==> src/rtl/stk_pkg.sv <==
// Shared types and sizing for the stk pipeline.
// cmd_op_t  : client command opcode (PUSH/POP)
// err_t     : rejection code returned on the response channel
// ctxt_id_t : stack context identifier
package stk_pkg;

  localparam int unsigned CTXT_N  = 4;   // number of stack contexts, power of 2
  localparam int unsigned CTXT_W  = $clog2(CTXT_N);
  localparam int unsigned DEPTH_W = 10;  // per-context depth counter width

  localparam logic [DEPTH_W-1:0] DEPTH_MAX = '1;

  typedef enum logic {
    OP_PUSH = 1'b0,
    OP_POP  = 1'b1
  } cmd_op_t;

  typedef enum logic [1:0] {
    ERR_NONE   = 2'd0,
    ERR_NODESC = 2'd1,
    ERR_EMPTY  = 2'd2
  } err_t;

  typedef logic [CTXT_W-1:0] ctxt_id_t;

endpackage

==> src/rtl/stk_pipe_ad_cnt.sv <==
// Per-context stack depth counters for the admission stage.
// Ports:
//   clk, rst : clock, synchronous active-high reset
//   inc_i    : increment depth of ctxt_i (ignored when saturated)
//   dec_i    : decrement depth of ctxt_i (ignored when zero)
//   ctxt_i   : context addressed by inc_i/dec_i
//   zero_o   : per-context depth == 0
//   max_o    : per-context depth == DEPTH_MAX
module stk_pipe_ad_cnt
  import stk_pkg::*;
(
  input  logic              clk,
  input  logic              rst,
  input  logic              inc_i,
  input  logic              dec_i,
  input  ctxt_id_t          ctxt_i,
  output logic [CTXT_N-1:0] zero_o,
  output logic [CTXT_N-1:0] max_o
);

  logic [DEPTH_W-1:0] depth_q [CTXT_N];
  logic [DEPTH_W-1:0] depth_d [CTXT_N];

  always_comb begin
    for (int unsigned i = 0; i < CTXT_N; i++) begin
      zero_o[i] = (depth_q[i] == '0);
      max_o[i]  = (depth_q[i] == DEPTH_MAX);
    end
  end

  // The caller advances at most one command per cycle, so inc and dec never collide.
  // The guards keep the counter from wrapping even if a caller misbehaves.
  always_comb begin
    depth_d = depth_q;
    if (inc_i && !max_o[ctxt_i]) begin
      depth_d[ctxt_i] = depth_q[ctxt_i] + DEPTH_W'(1);
    end else if (dec_i && !zero_o[ctxt_i]) begin
      depth_d[ctxt_i] = depth_q[ctxt_i] - DEPTH_W'(1);
    end
  end

  always_ff @(posedge clk) begin
    if (rst) begin
      for (int unsigned i = 0; i < CTXT_N; i++) begin
        depth_q[i] <= '0;
      end
    end else begin
      depth_q <= depth_d;
    end
  end

endmodule

==> src/rtl/stk_pipe_ad.sv <==
// Admission stage of the stk pipeline.
// Holds one client command, decides whether it is admissible against the per-context
// depth and the allocator state, requests a descriptor for admitted pushes, and forwards
// admitted commands to lk or returns a rejection response.
// Ports:
//   clk, rst                          : clock, synchronous active-high reset
//   i_cmd_vld/i_cmd_op/i_cmd_ctxt     : client command, taken when i_cmd_vld & o_cmd_rdy
//   o_cmd_rdy                         : ad holding register can take a command
//   o_ad_alloc                        : descriptor request to al (combinational)
//   i_ad_empty_r, i_ad_busy           : al has no free descriptor / al initialising
//   i_lk_stall                        : lk cannot take a command this cycle
//   o_lk_vld_r/o_lk_op_r/o_lk_ctxt_r  : admitted command in lk stage
//   o_rsp_vld_r/o_rsp_ctxt_r/o_rsp_err_r : one-cycle rejection response
module stk_pipe_ad
  import stk_pkg::*;
(
  input  logic     clk,
  input  logic     rst,
  input  logic     i_cmd_vld,
  input  cmd_op_t  i_cmd_op,
  input  ctxt_id_t i_cmd_ctxt,
  output logic     o_cmd_rdy,
  output logic     o_ad_alloc,
  input  logic     i_ad_empty_r,
  input  logic     i_ad_busy,
  input  logic     i_lk_stall,
  output logic     o_lk_vld_r,
  output cmd_op_t  o_lk_op_r,
  output ctxt_id_t o_lk_ctxt_r,
  output logic     o_rsp_vld_r,
  output ctxt_id_t o_rsp_ctxt_r,
  output err_t     o_rsp_err_r
);

  logic     ad_vld_q, ad_vld_d;
  cmd_op_t  ad_op_q, ad_op_d;
  ctxt_id_t ad_ctxt_q, ad_ctxt_d;

  logic     lk_vld_q, lk_vld_d;
  cmd_op_t  lk_op_q, lk_op_d;
  ctxt_id_t lk_ctxt_q, lk_ctxt_d;

  logic     rsp_vld_q, rsp_vld_d;
  ctxt_id_t rsp_ctxt_q, rsp_ctxt_d;
  err_t     rsp_err_q, rsp_err_d;

  logic              ad_adv, cmd_acc, push_ok, pop_ok, admit, reject;
  logic [CTXT_N-1:0] ctxt_zero, ctxt_max;

  stk_pipe_ad_cnt u_cnt (
    .clk    (clk),
    .rst    (rst),
    .inc_i  (push_ok),
    .dec_i  (pop_ok),
    .ctxt_i (ad_ctxt_q),
    .zero_o (ctxt_zero),
    .max_o  (ctxt_max)
  );

  // Advancing is gated by busy and stall so an alloc is only ever issued when lk will
  // capture the entry in the same cycle that consumes the al pointer.
  always_comb begin
    ad_adv  = ad_vld_q && !i_ad_busy && !i_lk_stall;
    cmd_acc = i_cmd_vld && o_cmd_rdy;
    push_ok = ad_adv && (ad_op_q == OP_PUSH) && !i_ad_empty_r && !ctxt_max[ad_ctxt_q];
    pop_ok  = ad_adv && (ad_op_q == OP_POP) && !ctxt_zero[ad_ctxt_q];
    admit   = push_ok || pop_ok;
    reject  = ad_adv && !admit;
  end

  assign o_cmd_rdy  = !ad_vld_q || ad_adv;
  assign o_ad_alloc = push_ok;

  always_comb begin
    ad_vld_d  = ad_vld_q;
    ad_op_d   = ad_op_q;
    ad_ctxt_d = ad_ctxt_q;
    if (cmd_acc) begin
      ad_vld_d  = 1'b1;
      ad_op_d   = i_cmd_op;
      ad_ctxt_d = i_cmd_ctxt;
    end else if (ad_adv) begin
      ad_vld_d  = 1'b0;
    end
  end

  always_comb begin
    lk_vld_d   = admit;
    lk_op_d    = lk_op_q;
    lk_ctxt_d  = lk_ctxt_q;
    rsp_vld_d  = reject;
    rsp_ctxt_d = rsp_ctxt_q;
    rsp_err_d  = rsp_err_q;
    if (admit) begin
      lk_op_d   = ad_op_q;
      lk_ctxt_d = ad_ctxt_q;
    end
    if (reject) begin
      rsp_ctxt_d = ad_ctxt_q;
      rsp_err_d  = (ad_op_q == OP_PUSH) ? ERR_NODESC : ERR_EMPTY;
    end
  end

  always_ff @(posedge clk) begin
    if (rst) begin
      ad_vld_q   <= 1'b0;
      ad_op_q    <= OP_PUSH;
      ad_ctxt_q  <= '0;
      lk_vld_q   <= 1'b0;
      lk_op_q    <= OP_PUSH;
      lk_ctxt_q  <= '0;
      rsp_vld_q  <= 1'b0;
      rsp_ctxt_q <= '0;
      rsp_err_q  <= ERR_NONE;
    end else begin
      ad_vld_q   <= ad_vld_d;
      ad_op_q    <= ad_op_d;
      ad_ctxt_q  <= ad_ctxt_d;
      lk_vld_q   <= lk_vld_d;
      lk_op_q    <= lk_op_d;
      lk_ctxt_q  <= lk_ctxt_d;
      rsp_vld_q  <= rsp_vld_d;
      rsp_ctxt_q <= rsp_ctxt_d;
      rsp_err_q  <= rsp_err_d;
    end
  end

  assign o_lk_vld_r   = lk_vld_q;
  assign o_lk_op_r    = lk_op_q;
  assign o_lk_ctxt_r  = lk_ctxt_q;
  assign o_rsp_vld_r  = rsp_vld_q;
  assign o_rsp_ctxt_r = rsp_ctxt_q;
  assign o_rsp_err_r  = rsp_err_q;

endmodule
==> config.mk <==
export PLATFORM = asap7
export DESIGN_NAME = stk_pipe_ad
export DESIGN_NICKNAME = d
export VERILOG_FILES = /design/src/rtl/stk_pkg.sv /design/src/rtl/stk_pipe_ad_cnt.sv /design/src/rtl/stk_pipe_ad.sv
export SDC_FILE = /design/constraint.sdc
export NUM_CORES = 1
export LEC_CHECK = 0
export BUFFER_PORTS_ARGS = -buffer_cell BUFx2_ASAP7_75t_R
export CAP_MARGIN = 20
export CORE_MARGIN = 1
export CORE_UTILIZATION = 61
export CORNER = TC
export CTS_CLUSTER_SIZE = 40
export DETAILED_ROUTE_END_ITERATION = 8
export GPL_ROUTABILITY_DRIVEN = 1
export GPL_TIMING_DRIVEN = 0
export PLACE_DENSITY = 0.93
export RECOVER_POWER = 50
export SLEW_MARGIN = 0
export SYNTH_ARGS = -nofsm -noshare
export SYNTH_HDL_FRONTEND = slang
export SYNTH_SLANG_ARGS = --single-unit
==> constraint.sdc <==
# times in ps, capacitances in fF
create_clock -name clk -period 486 [get_ports clk]
set_clock_uncertainty 10 [all_clocks]
set_input_delay 48.6 -clock clk [delete_from_list [all_inputs] [get_ports clk]]
set_output_delay 48.6 -clock clk [all_outputs]
set_load 1 [all_outputs]
# [After elaboration in Yosys (flattened, before gate mapping)]
# Cells that the tools add are included.
[classes] n_addsub=2 n_lt_le_gt_ge=3 eq_ne=4 n_mux=16 n_bitwise=2 n_reduce_logical=27
[op_table] operator="$bwmux W40" n=2
[op_table] operator="$mux W40" n=2
[op_table] operator="$eq A10 B10 Y1 const B" n=4
[op_table] operator="$logic_not A10 Y1" n=4
[op_table] operator="$mux W10" n=3
[op_table] operator="$bmux W10 S2" n=1
[op_table] operator="$demux W10 S2" n=1
[op_table] operator="$logic_and A1 B1 Y1" n=12
[op_table] operator="$add A10 B1 Y10 const B" n=1
[op_table] operator="$sub A10 B1 Y10 const B" n=1
[op_table] operator="$logic_not A1 Y1" n=7
[op_table] operator="$bmux W1 S2" n=2
[op_table] operator="$mux W1" n=4
[op_table] operator="$reduce_bool A2 Y1" n=2
[op_table] operator="$ge A3 B3 Y1 const B" n=1
[op_table] operator="$lt A2 B3 Y1 const B" n=1
[op_table] operator="$lt A3 B1 Y1 const B" n=1
[op_table] operator="$not A2 Y3" n=1
[op_table] operator="$logic_or A1 B1 Y1" n=2
[op_table] operator="$mux W2" n=1
[op_table] operator="$not A1 Y1" n=1
[totals] regBits=53 in_bits=9 wordCells=67

# [Logic depth before layout (Yosys ltp)]
# Gate-level depths: netlist of run 1.
[logic_depth] word_depth=9 depth_mapped=11 depth_no_buf=8

# [Modules after synthesis]
# A second synthesis of run 1 with hierarchy kept.
[hier_totals] cells_unflattened=373 area_unflattened_um2=49.645
[by_module_without_submodules] module="stk_pipe_ad_cnt" instances=1 cells_each=304 area_per_inst_um2=40.270 seq_area_each_um2=11.664
[by_module_without_submodules] module="stk_pipe_ad" instances=1 cells_each=69 area_per_inst_um2=9.375 seq_area_each_um2=3.791

# [Least setup slack after synthesis of run 1]
# OpenSTA, ideal clock, no wires.
[synth_timing] path_kind="reg-to-reg" from="register u_cnt.depth_q[10] (netlist name)" to="register rsp_err_q[0], in the netlist o_rsp_err_r[0]" arrival_ps=340.7 t_required_ps=455.9 setup_slack_ps=115.2 path_stages_with_launch=11 path_buffers=2 period_less_slack_ps=370.8 path_cell_list="DFFHQNx1 OR4x1 OR4x1 AO22x2 OAI21x1 INVx1 BUFx6f OR5x1 BUFx3 NAND2x1 OA211x2"
[synth_via] elab_chain_cells=8
[synth_rtl] item="start, declared" line_no="stk_pipe_ad_cnt.sv:21" text="logic [DEPTH_W-1:0] depth_q [CTXT_N];"
[synth_rtl] item="start signal, assigned" line_no="stk_pipe_ad_cnt.sv:48" text="depth_q <= depth_d;"
[synth_rtl] item="$eq A10 B10 Y1 or $logic_not A10 Y1 (tied branches)" line_no="stk_pipe_ad_cnt.sv:27, stk_pipe_ad_cnt.sv:26"
[synth_rtl] item="$bmux W1 S2, on equally long branches" line_no="stk_pipe_ad.sv:65, stk_pipe_ad.sv:66"
[synth_rtl] item="$mux W1, on equally long branches" line_no="stk_pipe_ad.sv:65, stk_pipe_ad.sv:66"
[synth_rtl] item="$logic_not A1 Y1, on equally long branches" line_no="stk_pipe_ad.sv:65, stk_pipe_ad.sv:66"
[synth_rtl] item="$logic_and A1 B1 Y1, on equally long branches" line_no="stk_pipe_ad.sv:65, stk_pipe_ad.sv:66"
[synth_rtl] item="$logic_or A1 B1 Y1 *" line_no="stk_pipe_ad.sv:67" text="admit = push_ok || pop_ok;"
[synth_rtl] item="$logic_not A1 Y1 *" line_no="stk_pipe_ad.sv:68" text="reject = ad_adv && !admit;"
[synth_rtl] item="$logic_and A1 B1 Y1 *" line_no="stk_pipe_ad.sv:68"
[synth_rtl] item="end signal, assigned" line_no="stk_pipe_ad.sv:124" text="rsp_err_q <= rsp_err_d;"
[synth_rtl] item="end, declared" line_no="stk_pipe_ad.sv:45" text="err_t rsp_err_q, rsp_err_d;"
# Every way passes the cells marked *; elsewhere a longest branch is shown, timed or not. The select of a mux whose other input is x is not followed.
# A chain may end at the register's enable or synchronous reset.

# [Final worst setup path of run 1]
[layout_timing] from="register ad_ctxt_q[1]" to="register u_cnt.depth_q[17] (netlist name)"
[layout_via] elab_chain_cells=8
[layout_rtl] item="start, declared" line_no="stk_pipe_ad.sv:37" text="ctxt_id_t ad_ctxt_q, ad_ctxt_d;"
[layout_rtl] item="start signal, assigned" line_no="stk_pipe_ad.sv:118" text="ad_ctxt_q <= ad_ctxt_d;"
[layout_rtl] item="$not A2 Y3 (implied by the code)" line_no="stk_pipe_ad_cnt.sv:36, stk_pipe_ad_cnt.sv:38"
[layout_rtl] item="$bmux W10 S2 (tied with other cells)" line_no="stk_pipe_ad_cnt.sv:36, stk_pipe_ad_cnt.sv:38"
[layout_rtl] item="$mux W10 (implied by the code) or $logic_and A1 B1 Y1 (tied branches)" line_no="stk_pipe_ad_cnt.sv:36, stk_pipe_ad_cnt.sv:38"
[layout_rtl] item="$mux W10 (implied by the code)" line_no="stk_pipe_ad_cnt.sv:36, stk_pipe_ad_cnt.sv:38"
[layout_rtl] item="$sub A10 B1 Y10 or $demux W10 S2 (tied branches)" line_no="stk_pipe_ad_cnt.sv:38, stk_pipe_ad_cnt.sv:36"
[layout_rtl] item="$bwmux W40" line_no="stk_pipe_ad_cnt.sv:38" text="depth_d[ctxt_i] = depth_q[ctxt_i] - DEPTH_W'(1);"
[layout_rtl] item="$mux W40" line_no="stk_pipe_ad_cnt.sv:37" text="end else if (dec_i && !zero_o[ctxt_i]) begin"
[layout_rtl] item="$mux W40" line_no="stk_pipe_ad_cnt.sv:35" text="if (inc_i && !max_o[ctxt_i]) begin"
# Parallel ways exist; a longest one is shown, timed or not. The select of a mux whose other input is x is not followed.

==> summary.txt, run 1 <==
Placement
  – Detail Placement HPWL: 837.9 um
  – Gpl congestion: 0.6281
  – Placed standard-cell area: 52.20 um^2
  – I/O Buffers: 19
  – Cells after DPL: 460

Timing
  – Max_slew headroom: 0.7085
  – Unrepaired setup endpoints after global routing: no
  – Final setup fails: 0
  – Final setup TNS: 0 ps
  – Hold Vio Cnt, Final: 0
  – Achievable Freq: 2277 MHz
  – Worst-Margin Slew: 93.28 ps
  – Final Cycle Share: 0.9038
  – Final Max Tran Viols: 0
  – Final min period: 439.2 ps

Cells and area
  – Design area: 53.42 um^2
  – Final non-filler cell total: 473
  – Fin nets: 417
  – N_diodes: 0
  – Area of the multi-input gates: 29.66 um^2
  – FILL cells: 372
  – Commonest non-fill, non-tap cell in the layout: OA211x2
  – Share of layout cells above drive strength 1: 0.4254
  – Most frequent cells in the layout: OA211x2 (61), DFFHQNx1 (53), NAND2x1 (46)
  – Storage element area: 15.45 um^2
  – Area delta synth->final: 9.145%
  – Fin util: 0.6939

Power and ir drop
  – Total power divided by cell area: 5326 nW/um^2
  – Cell internal pwr: 0.0001903 W
  – Worst ir drop on vdd: 1.901 mV
  – Final Total Pwr: 0.0002845 W
  – Clk pwr share: 0.234
  – Sw frac: 0.3311
  – Sequential power share: 0.471
  – Pleak: 51.70 nW
  – P_sw: 0.00009420 W
  – Logic pwr share: 0.295

Global routing
  – Largest net degree at the start of global routing: 18
  – Grt ovf: 0
  – Vias in the first global route: 3,506
  – First-pass GRT wire length: 1.720 mm
  – GRT Overall Usage: 0.1122

Clocking
  – Post-CTS sizing: 0
  – Root Buffer: BUFx2
  – Longest Clk Path Bufs: 2
  – CTS buffer count: 5
  – Clock transition at path regs: 54 ps
  – Clk Latency, worst-skew pair: 63 ps
  – Htree depth: 2
  – CTS tree: done
  – Clock sinks: 53

Die
  – Initial Utilization: 0.6358
  – Die width: 10.96 um
  – Die H: 10.96 um
  – Num rows: 32
  – Placeable Area: 76.98 um^2
  – I/O pins: 20
  – Die area: 120.1 um^2

Drt
  – Vias after detailed routing: 3,945
  – Post-route ant nets: 0
  – Detailed Routing Iterations Pass 1: 4
  – DR WL M3: 549 um
  – Initial DRC Count: 120
  – M4 WL: 167 um
  – Drt drc: 0
  – Via/cell ratio: 8.340
  – Routed wire length: 1.121 mm
  – WL/cell: 2.370 um
  – M2 WL: 372 um

Worst setup path
  – Crit end category: register
  – Delay-heaviest family, CP: simple AND/OR/NAND/NOR gates
  – CP max stage delay: 78 ps
  – CP Launch Type: register
  – Critical path buffers and inverters: 2
  – CP Cell Sequence: INVx1, BUFx4f, AOI211x1, OR4x1, OR5x1, OR3x1, OA211x2, OA211x2
  – Most frequent CP cell: OA211x2
  – WP data required: 539 ps
  – Slowest library cell on the worst path: DFFHQNx1
  – Critical-path maximum fanout: 10
  – CP arrival: 493 ps
  – WS Path Type: reg2reg

Logic synthesis
  – Post-synth net total: 386
  – YS warnings: 1
  – Seq/Total Area, Yosys: 0.3158
  – Synth cell types: 38
  – Avg Inst Size Synth: 0.1298 um^2
  – Yosys reg bits: 53
  – Mapped Cells: 377
  – Mapped Area: 48.95 um^2

Run status
  – Status: completed

Worst hold path
  – Min-delay worst type: in2reg

Flow run
  – Max Cap Violations: 0
## power groups by stage
stage	Combinational [W]	Sequential, W	Clock (W)
2_1_floorplan	0.0000661	0.000140	0
3_3_place_gp	0.0000807	0.000140	0
3_5_place_dp	0.0000813	0.000140	0
4_1_cts	0.0000821	0.000134	0.0000657
5_1_grt	0.0000860	0.000134	0.0000696
6_report	0.0000840	0.000134	0.0000666
## tightest hold or removal path: cells and delay by family
family,cells,cell delay [ps]
buf+inv,2,38
simple gates,1,14
## synthesized netlist by cell type (all sizes together)
cell type	number	area [um^2]
NOR3	1	0.1604
NOR2	12	1.050
BUF	23	2.391
AOI211	8	1.400
DFFHQN	53	15.45
OR5	2	0.2333
XNOR2	9	1.443
AND3	7	0.6124
AND2	16	1.400
AND4	20	2.041
NAND2	46	4.024
AO33	1	0.1458
OA211	61	7.115
AO22	3	0.4228
AOI221	1	0.2041
OA21	12	1.225
OR3	11	0.9623
OAI21	7	0.8165
AND5	3	0.3499
OA222	2	0.3499
AOI21	2	0.2333
INV	32	1.443
OAI22	2	0.2916
OA31	1	0.2187
AOI22	1	0.1458
OR2	7	0.6124
AO32	1	0.1166
AO21	10	0.8748
AO222	1	0.1750
OR4	16	1.633
AO211	6	1.400
## layer usage
metal  global-route usage  vias to the layer above  share of wire
M2                 0.2594                     2070           0.33
M6                      0                        0              0
M7                      0                        -              0
M1                      -                     1460              -
M4                0.02493                       51           0.15
M3                 0.2288                      364           0.49
M5                0.03037                        0          0.028
## cells by family (layout without fill, tap and decap cells)
logic type / count (synthesis) / after routing / synth area share
compound gates: 119 / 119 / 0.3092
xor+xnor: 9 / 9 / 0.02949
buf+inv: 55 / 87 / 0.07834
flops: 53 / 53 / 0.3158
simple gates: 141 / 141 / 0.2672
## cell type report
type	count	share of cell area
clock inverters	2	0.007369
multi-input cells	269	0.5551
repair buffers	24	0.03275
flip-flops and latches	53	0.2893
clock buffers	6	0.01064
plain buffers	23	0.04312
well taps	64	0.03493
inverters	32	0.02675
## worst paths after layout
check | start | to | slack (ps) | cells after the start
worst min register to register | ad_op_q | o_rsp_err_r[0] | 65 | 1
worst max-delay path | ad_ctxt_q[1] | u_cnt.depth_q[17] | 47 | 8
worst max register to register | ad_ctxt_q[1] | u_cnt.depth_q[17] | 47 | 8
worst min-delay path | rst | o_lk_vld_r | 6 | 3
## flip-flops by register name, indices dropped and copies added (netlist names)
signal	flops
u_cnt.depth_q	40
o_rsp_err_r	2
ad_ctxt_q	2
ad_vld_q	1
o_rsp_vld_r	1
ad_op_q	1
o_lk_ctxt_r	2
o_rsp_ctxt_r	2
o_lk_vld_r	1
o_lk_op_r	1
## stage by stage
step / hold slack [ps] / setup WS, ps
after floorplan: 33.31 / 115.2
after global placement: 63.56 / 92.23
after detailed placement: 64.07 / 87.32
after CTS: 1.157 / 75.26
after global routing: 5.186 / 42.16
final: 6.453 / 46.77
## repair_timing
action | CTS | global route
hold buffers | 2 | 3
setup buffers | 0 | 0
hold endpoints to repair | 3 | 3
Note: power is estimated with default switching activity, not from simulation.
==> run 2, diff against run 1 <==
CORE_UTILIZATION = 30   (was 61)
PLACE_DENSITY = 0.58   (was 0.93)
==> run 2 against run 1 <==
Net effect: critical path depth increased by 2; largest cell class unchanged; sequential cell count unchanged; register-to-register slack improved by 6 ps; utilization decreased by 36 points; via count decreased by 3.7%; hold slack got worse by 0.95 ps; power increased by 2.9%; clock-buffer cell count increased by 1; largest power group unchanged; cell count increased by 5.7%; setup slack improved by 5.5 ps; final area increased by 0.98%; sequential power about the same.
==> summary.txt, run 2 (synthesized netlist as in run 1, its figures left out) <==
Run status
  – Status: completed

Die
  – Placeable Area: 161.7 um^2 (+110%)
  – Die H: 14.77 um (+35%)
  – Die area: 218.2 um^2 (+82%)
  – Initial Utilization: 0.3027 (-0.3331)
  – I/O pins: 20 (unchanged)
  – Die width: 14.77 um (+35%)
  – Num rows: 47 (+47%)

Global routing
  – GRT Overall Usage: 0.06836 (-0.04388)
  – Largest net degree at the start of global routing: 17 (-1)
  – First-pass GRT wire length: 1.785 mm (+3.8%)
  – Vias in the first global route: 3,198 (-8.8%)
  – Grt ovf: 0 (unchanged)

Power and ir drop
  – Worst ir drop on vdd: 1.514 mV (-20%)
  – Pleak: 51.48 nW (-0.43%)
  – Total power divided by cell area: 5425 nW/um^2 (+1.9%)

Worst setup path
  – Delay-heaviest family, CP: buffers and inverters
  – WP data required: 536 ps (-3 ps)
  – WS Path Type: reg2reg
  – Slowest library cell on the worst path: DFFHQNx1
  – CP max stage delay: 74 ps (-4 ps)
  – CP arrival: 484 ps (-8 ps)
  – CP Cell Sequence: INVx1, AND2x2, AO22x2, OAI21x1, INVx1, BUFx2, OAI21x1, BUFx2, NAND2x1, OA211x2
  – CP Launch Type: register
  – Critical-path maximum fanout: 10 (unchanged)
  – Crit end category: register
  – Critical path buffers and inverters: 4 (+2)

Cells and area
  – FILL cells: 762 (+100%)
  – Area delta synth->final: 10.22%
  – Commonest non-fill, non-tap cell in the layout: OA211x2
  – Share of layout cells above drive strength 1: 0.4212 (-0.004246)
  – Max FFs per register: 40 (unchanged)
  – Fin nets: 414 (-0.72%)
  – Largest Register: u_cnt.depth_q
  – Most frequent cells in the layout: OA211x2 (61), DFFHQNx1 (53), NAND2x1 (46)
  – N_diodes: 0 (unchanged)

Drt
  – Routed wire length: 1.210 mm (+7.9%)
  – Detailed Routing Iterations Pass 1: 4 (unchanged)
  – Initial DRC Count: 118 (-1.7%)
  – Post-route ant nets: 0 (unchanged)
  – Vias after detailed routing: 3,800 (-3.7%)
  – Via/cell ratio: 7.600 (-8.9%)
  – WL/cell: 2.420 um (+2.1%)
  – Drt drc: 0 (unchanged)

Timing
  – Hold Vio Cnt, Final: 0 (unchanged)
  – Max_slew headroom: 0.6959 (-0.01258)
  – Final setup fails: 0 (unchanged)
  – Final setup TNS: 0 ps (unchanged)
  – Achievable Freq: 2306 MHz (+1.3%)
  – Final setup margin: 52.27 ps (+5.502 ps)
  – Unrepaired setup endpoints after global routing: no
  – Final Cycle Share: 0.8924 (-0.01132)
  – Final Max Tran Viols: 0 (unchanged)
  – Final min period: 433.7 ps (-5.503 ps)
  – Worst-Margin Slew: 97.30 ps (+4.025 ps)

Clocking
  – CTS Hold Bufs: 2 (unchanged)
  – Root Buffer: BUFx4
  – CTS tree: done
  – Longest Clk Path Bufs: 2 (unchanged)
  – Post-CTS Setup Bufs: 0 (unchanged)
  – Post-CTS sizing: 0 (unchanged)
  – Clock transition at path regs: 29 ps (-25 ps)
  – Clk Latency, worst-skew pair: 62 ps (about the same)
  – CTS buffer count: 5 (unchanged)
  – Clock sinks: 53 (unchanged)
  – Htree depth: 2 (unchanged)

Placement
  – Worst slack, placed: 84.93 ps (-2.390 ps)
  – Detail Placement HPWL: 922.7 um (+10%)
  – I/O Buffers: 19 (unchanged)
  – Gpl congestion: 0.6014 (-4.3%)

Worst hold path
  – Min-delay worst type: in2reg

Flow run
  – Max Cap Violations: 0 (unchanged)
[run 2: per-stage QoR]
stage	util	total power (W)	hold slack (ps)	cells	cell area (um^2)
finish	0.3336	0.0002927	5.500	500	53.95
global route	0.3336	0.0003013	1.964	500	53.95
CTS	0.3347	0.0002942	3.546	500	54.12
detailed placement	0.3282	0.0002230	64.47	490	53.07
global placement	0.3282	0.0002232	64.41	490	53.07
floorplan	-	0.0002058	33.31	377	48.95
[run 2: final timing paths]
kind	start	endpoint	slack, ps	cells after the start
hold reg to reg	ad_op_q	o_rsp_err_r[0]	63	1
setup reg to reg	ad_ctxt_q[1]	u_cnt.depth_q[27]	52	10
setup / recovery	ad_ctxt_q[1]	u_cnt.depth_q[27]	52	10
hold / removal	i_cmd_op	ad_op_q	6	2
[run 2: layout make-up]
| cell class | instances | area (um^2) | share of cell area |
|---|---|---|---|
| Clock buffer | 7 | 0.7873 | 0.01459 |
| Timing Repair Buffer | 21 | 1.531 | 0.02838 |
| Buffer | 23 | 2.231 | 0.04135 |
| Inverter | 32 | 1.429 | 0.02649 |
| Multi-Input combinational cell | 269 | 29.66 | 0.5497 |
| Clock inverter | 1 | 0.1166 | 0.002162 |
| Sequential cell | 53 | 15.45 | 0.2865 |
| Tap cell | 94 | 2.741 | 0.05081 |
[run 2: metal layers]
| layer | track usage | up-vias | wire length (um) |
|---|---|---|---|
| M1 | - | 1454 | - |
| M2 | 0.1691 | 2106 | 503 |
| M3 | 0.1331 | 224 | 580 |
| M4 | 0.01790 | 16 | 114 |
| M5 | 0.01153 | 0 | 11 |
| M6 | 0 | 0 | 0 |
| M7 | 0 | - | 0 |
[run 2: where the power goes]
group / leakage [nW] / internal [W] / switching (W)
logic: 38.7 / 0.0000367 / 0.0000471
clock network: 1.13 / 0.0000309 / 0.0000437
registers: 11.6 / 0.000132 / 0.00000255
total: 51.5 / 0.000199 / 0.0000933
==> run 3, diff against run 2 <==
HOLD_SLACK_MARGIN = 12.0   (was not set)
==> run 3 against run 2 <==
Net effect: power is 0.12% higher; final area is 0.68% higher; clock-buffer cell count stayed put; cell count is 1.0% higher; hold slack better by 12 ps; utilization is 0.23 points higher; non-clock buffer count is 5 higher; register-to-register slack hardly changed; combinational power is 0.5% higher; critical path type unchanged; largest power group unchanged.
==> summary.txt, run 3 (synthesized netlist as in run 1, its figures left out) <==
Run status
  – Status: completed

Placement
  – Detail Placement HPWL: 922.7 um (unchanged)
  – I/O Buffers: 19 (unchanged)
  – Gpl congestion: 0.6014 (unchanged)
  – Placed standard-cell area: 53.07 um^2 (unchanged)
  – Worst slack, placed: 84.93 ps (unchanged)

Power and ir drop
  – Worst ir drop on vdd: 1.514 mV (about the same)
  – Pleak: 51.82 nW (+0.66%)
  – Total power divided by cell area: 5396 nW/um^2 (-0.55%)

Cells and area
  – N_diodes: 0 (unchanged)
  – Most frequent cells in the layout: OA211x2 (61), DFFHQNx1 (53), NAND2x1 (46)
  – Design area: 54.31 um^2 (+0.68%)
  – Commonest non-fill, non-tap cell in the layout: OA211x2
  – Area delta synth->final: 10.96%
  – Fin util: 0.3358 (+0.002254)
  – Largest Register: u_cnt.depth_q
  – Share of layout cells above drive strength 1: 0.4282 (+0.007042)
  – Fin nets: 419 (+1.2%)
  – Max FFs per register: 40 (unchanged)

Clocking
  – Root Buffer: BUFx4
  – Clock sinks: 53 (unchanged)
  – Longest Clk Path Bufs: 2 (unchanged)
  – CTS buffer count: 5 (unchanged)
  – Htree depth: 2 (unchanged)
  – Post-CTS sizing: 0 (unchanged)
  – Clock transition at path regs: 30 ps (about the same)
  – CTS tree: done
  – Clk Latency, worst-skew pair: 62 ps (about the same)

Worst setup path
  – Slowest library cell on the worst path: DFFHQNx1
  – CP arrival: 485 ps (about the same)
  – CP max stage delay: 74 ps (about the same)
  – CP Launch Type: register
  – Crit end category: register
  – CP Cell Sequence: INVx1, AND2x2, AO22x2, OAI21x1, INVx1, BUFx2, OAI21x1, BUFx2, NAND2x1, OA211x2
  – Critical path buffers and inverters: 4 (unchanged)
  – Delay-heaviest family, CP: buffers and inverters
  – WP data required: 536 ps (about the same)
  – WS Path Type: reg2reg
  – Critical-path maximum fanout: 10 (unchanged)

Timing
  – Final setup margin: 51.10 ps (-1.167 ps)
  – Hold Vio Cnt, Final: 0 (unchanged)
  – Hold_ws: 17.56 ps (+12.06 ps)
  – Final Max Tran Viols: 0 (unchanged)
  – Max_slew headroom: 0.6944 (-0.001549)
  – Unrepaired setup endpoints after global routing: no
  – Achievable Freq: 2299 MHz (-0.27%)
  – Final setup fails: 0 (unchanged)
  – Final min period: 434.9 ps (+1.167 ps)
  – Final Cycle Share: 0.8948 (+0.002401)
  – Final setup TNS: 0 ps (unchanged)
  – Worst-Margin Slew: 97.80 ps (+0.4956 ps)

Drt
  – Drt drc: 0 (unchanged)
  – Routed wire length: 1.209 mm (about the same)
  – Detailed Routing Iterations Pass 1: 4 (unchanged)
  – Vias after detailed routing: 3,798 (-0.053%)
  – Initial DRC Count: 127 (+7.6%)
  – Post-route ant nets: 0 (unchanged)
  – WL/cell: 2.394 um (-1.1%)
  – Via/cell ratio: 7.521 (-1.0%)

Global routing
  – Grt ovf: 0 (unchanged)
  – First-pass GRT wire length: 1.791 mm (+0.34%)
  – Vias in the first global route: 3,223 (+0.78%)
  – GRT Overall Usage: 0.06852 (+0.0001631)
  – Largest net degree at the start of global routing: 17 (unchanged)

Die
  – Initial Utilization: 0.3027 (unchanged)
  – Placeable Area: 161.7 um^2 (unchanged)
  – Num rows: 47 (unchanged)
  – Die H: 14.77 um (unchanged)
  – Die width: 14.77 um (unchanged)
  – Die area: 218.2 um^2 (unchanged)
  – I/O pins: 20 (unchanged)

Flow run
  – Max Cap Violations: 0 (unchanged)

Worst hold path
  – Min-delay worst type: in2reg
[run 3: path summary, 6_finish.rpt]
| path | from | end | slack [ps] | cells after the start |
|---|---|---|---|---|
| setup / recovery | ad_ctxt_q[1] | u_cnt.depth_q[27] | 51 | 10 |
| hold / removal | i_cmd_vld | ad_vld_q | 18 | 4 |
| setup reg to reg | ad_ctxt_q[1] | u_cnt.depth_q[27] | 51 | 10 |
| hold reg to reg | ad_op_q | o_rsp_err_r[0] | 64 | 1 |
[run 3: where the power goes]
group | internal [W] | switching [W] | total [W]
logic | 0.0000372 | 0.0000469 | 0.0000842
clock network | 0.0000309 | 0.0000436 | 0.0000745
registers | 0.000132 | 0.00000255 | 0.000134
total | 0.000200 | 0.0000931 | 0.000293
[run 3: routing by layer]
metal  GRT usage  vias to the layer above  wire length [um]
M5       0.01153                        0                11
M3        0.1332                      219               578
M2        0.1696                     2102               497
M4       0.01809                       13               121
M7             0                        -                 0
M6             0                        0                 0
M1             -                     1464                 -
[run 3: through the flow]
| step | instances | power, W |
|---|---|---|
| CTS | 505 | 0.0002949 |
| global placement | 490 | 0.0002232 |
| floorplan | 377 | 0.0002058 |
| finish | 505 | 0.0002930 |
| detailed placement | 490 | 0.0002230 |
| global route | 505 | 0.0003020 |
[run 3: worst register-to-register path, stage by stage (launching register included)]
cell      delay, ps
DFFHQNx1         74
INVx1            52
AND2x2           44
AO22x2           34
OAI21x1          20
INVx1            14
BUFx2            36
OAI21x1          54
BUFx2            49
NAND2x1          12
OA211x2          36
[run 3: layout make-up]
class,count,area [um^2]
plain buffers,23,2.231
clock buffers,7,0.7873
clock inverters,1,0.1166
fillers,766,107.4
inverters,32,1.429
multi-input cells,269,29.66
flip-flops and latches,53,15.45
well taps,94,2.741
repair buffers,26,1.895
[run 3: timing repair]
item | in CTS | in global routing
setup buffers | 0 | 0
hold buffers | 7 | 0
endpoints found under the hold margin | 6 | 0
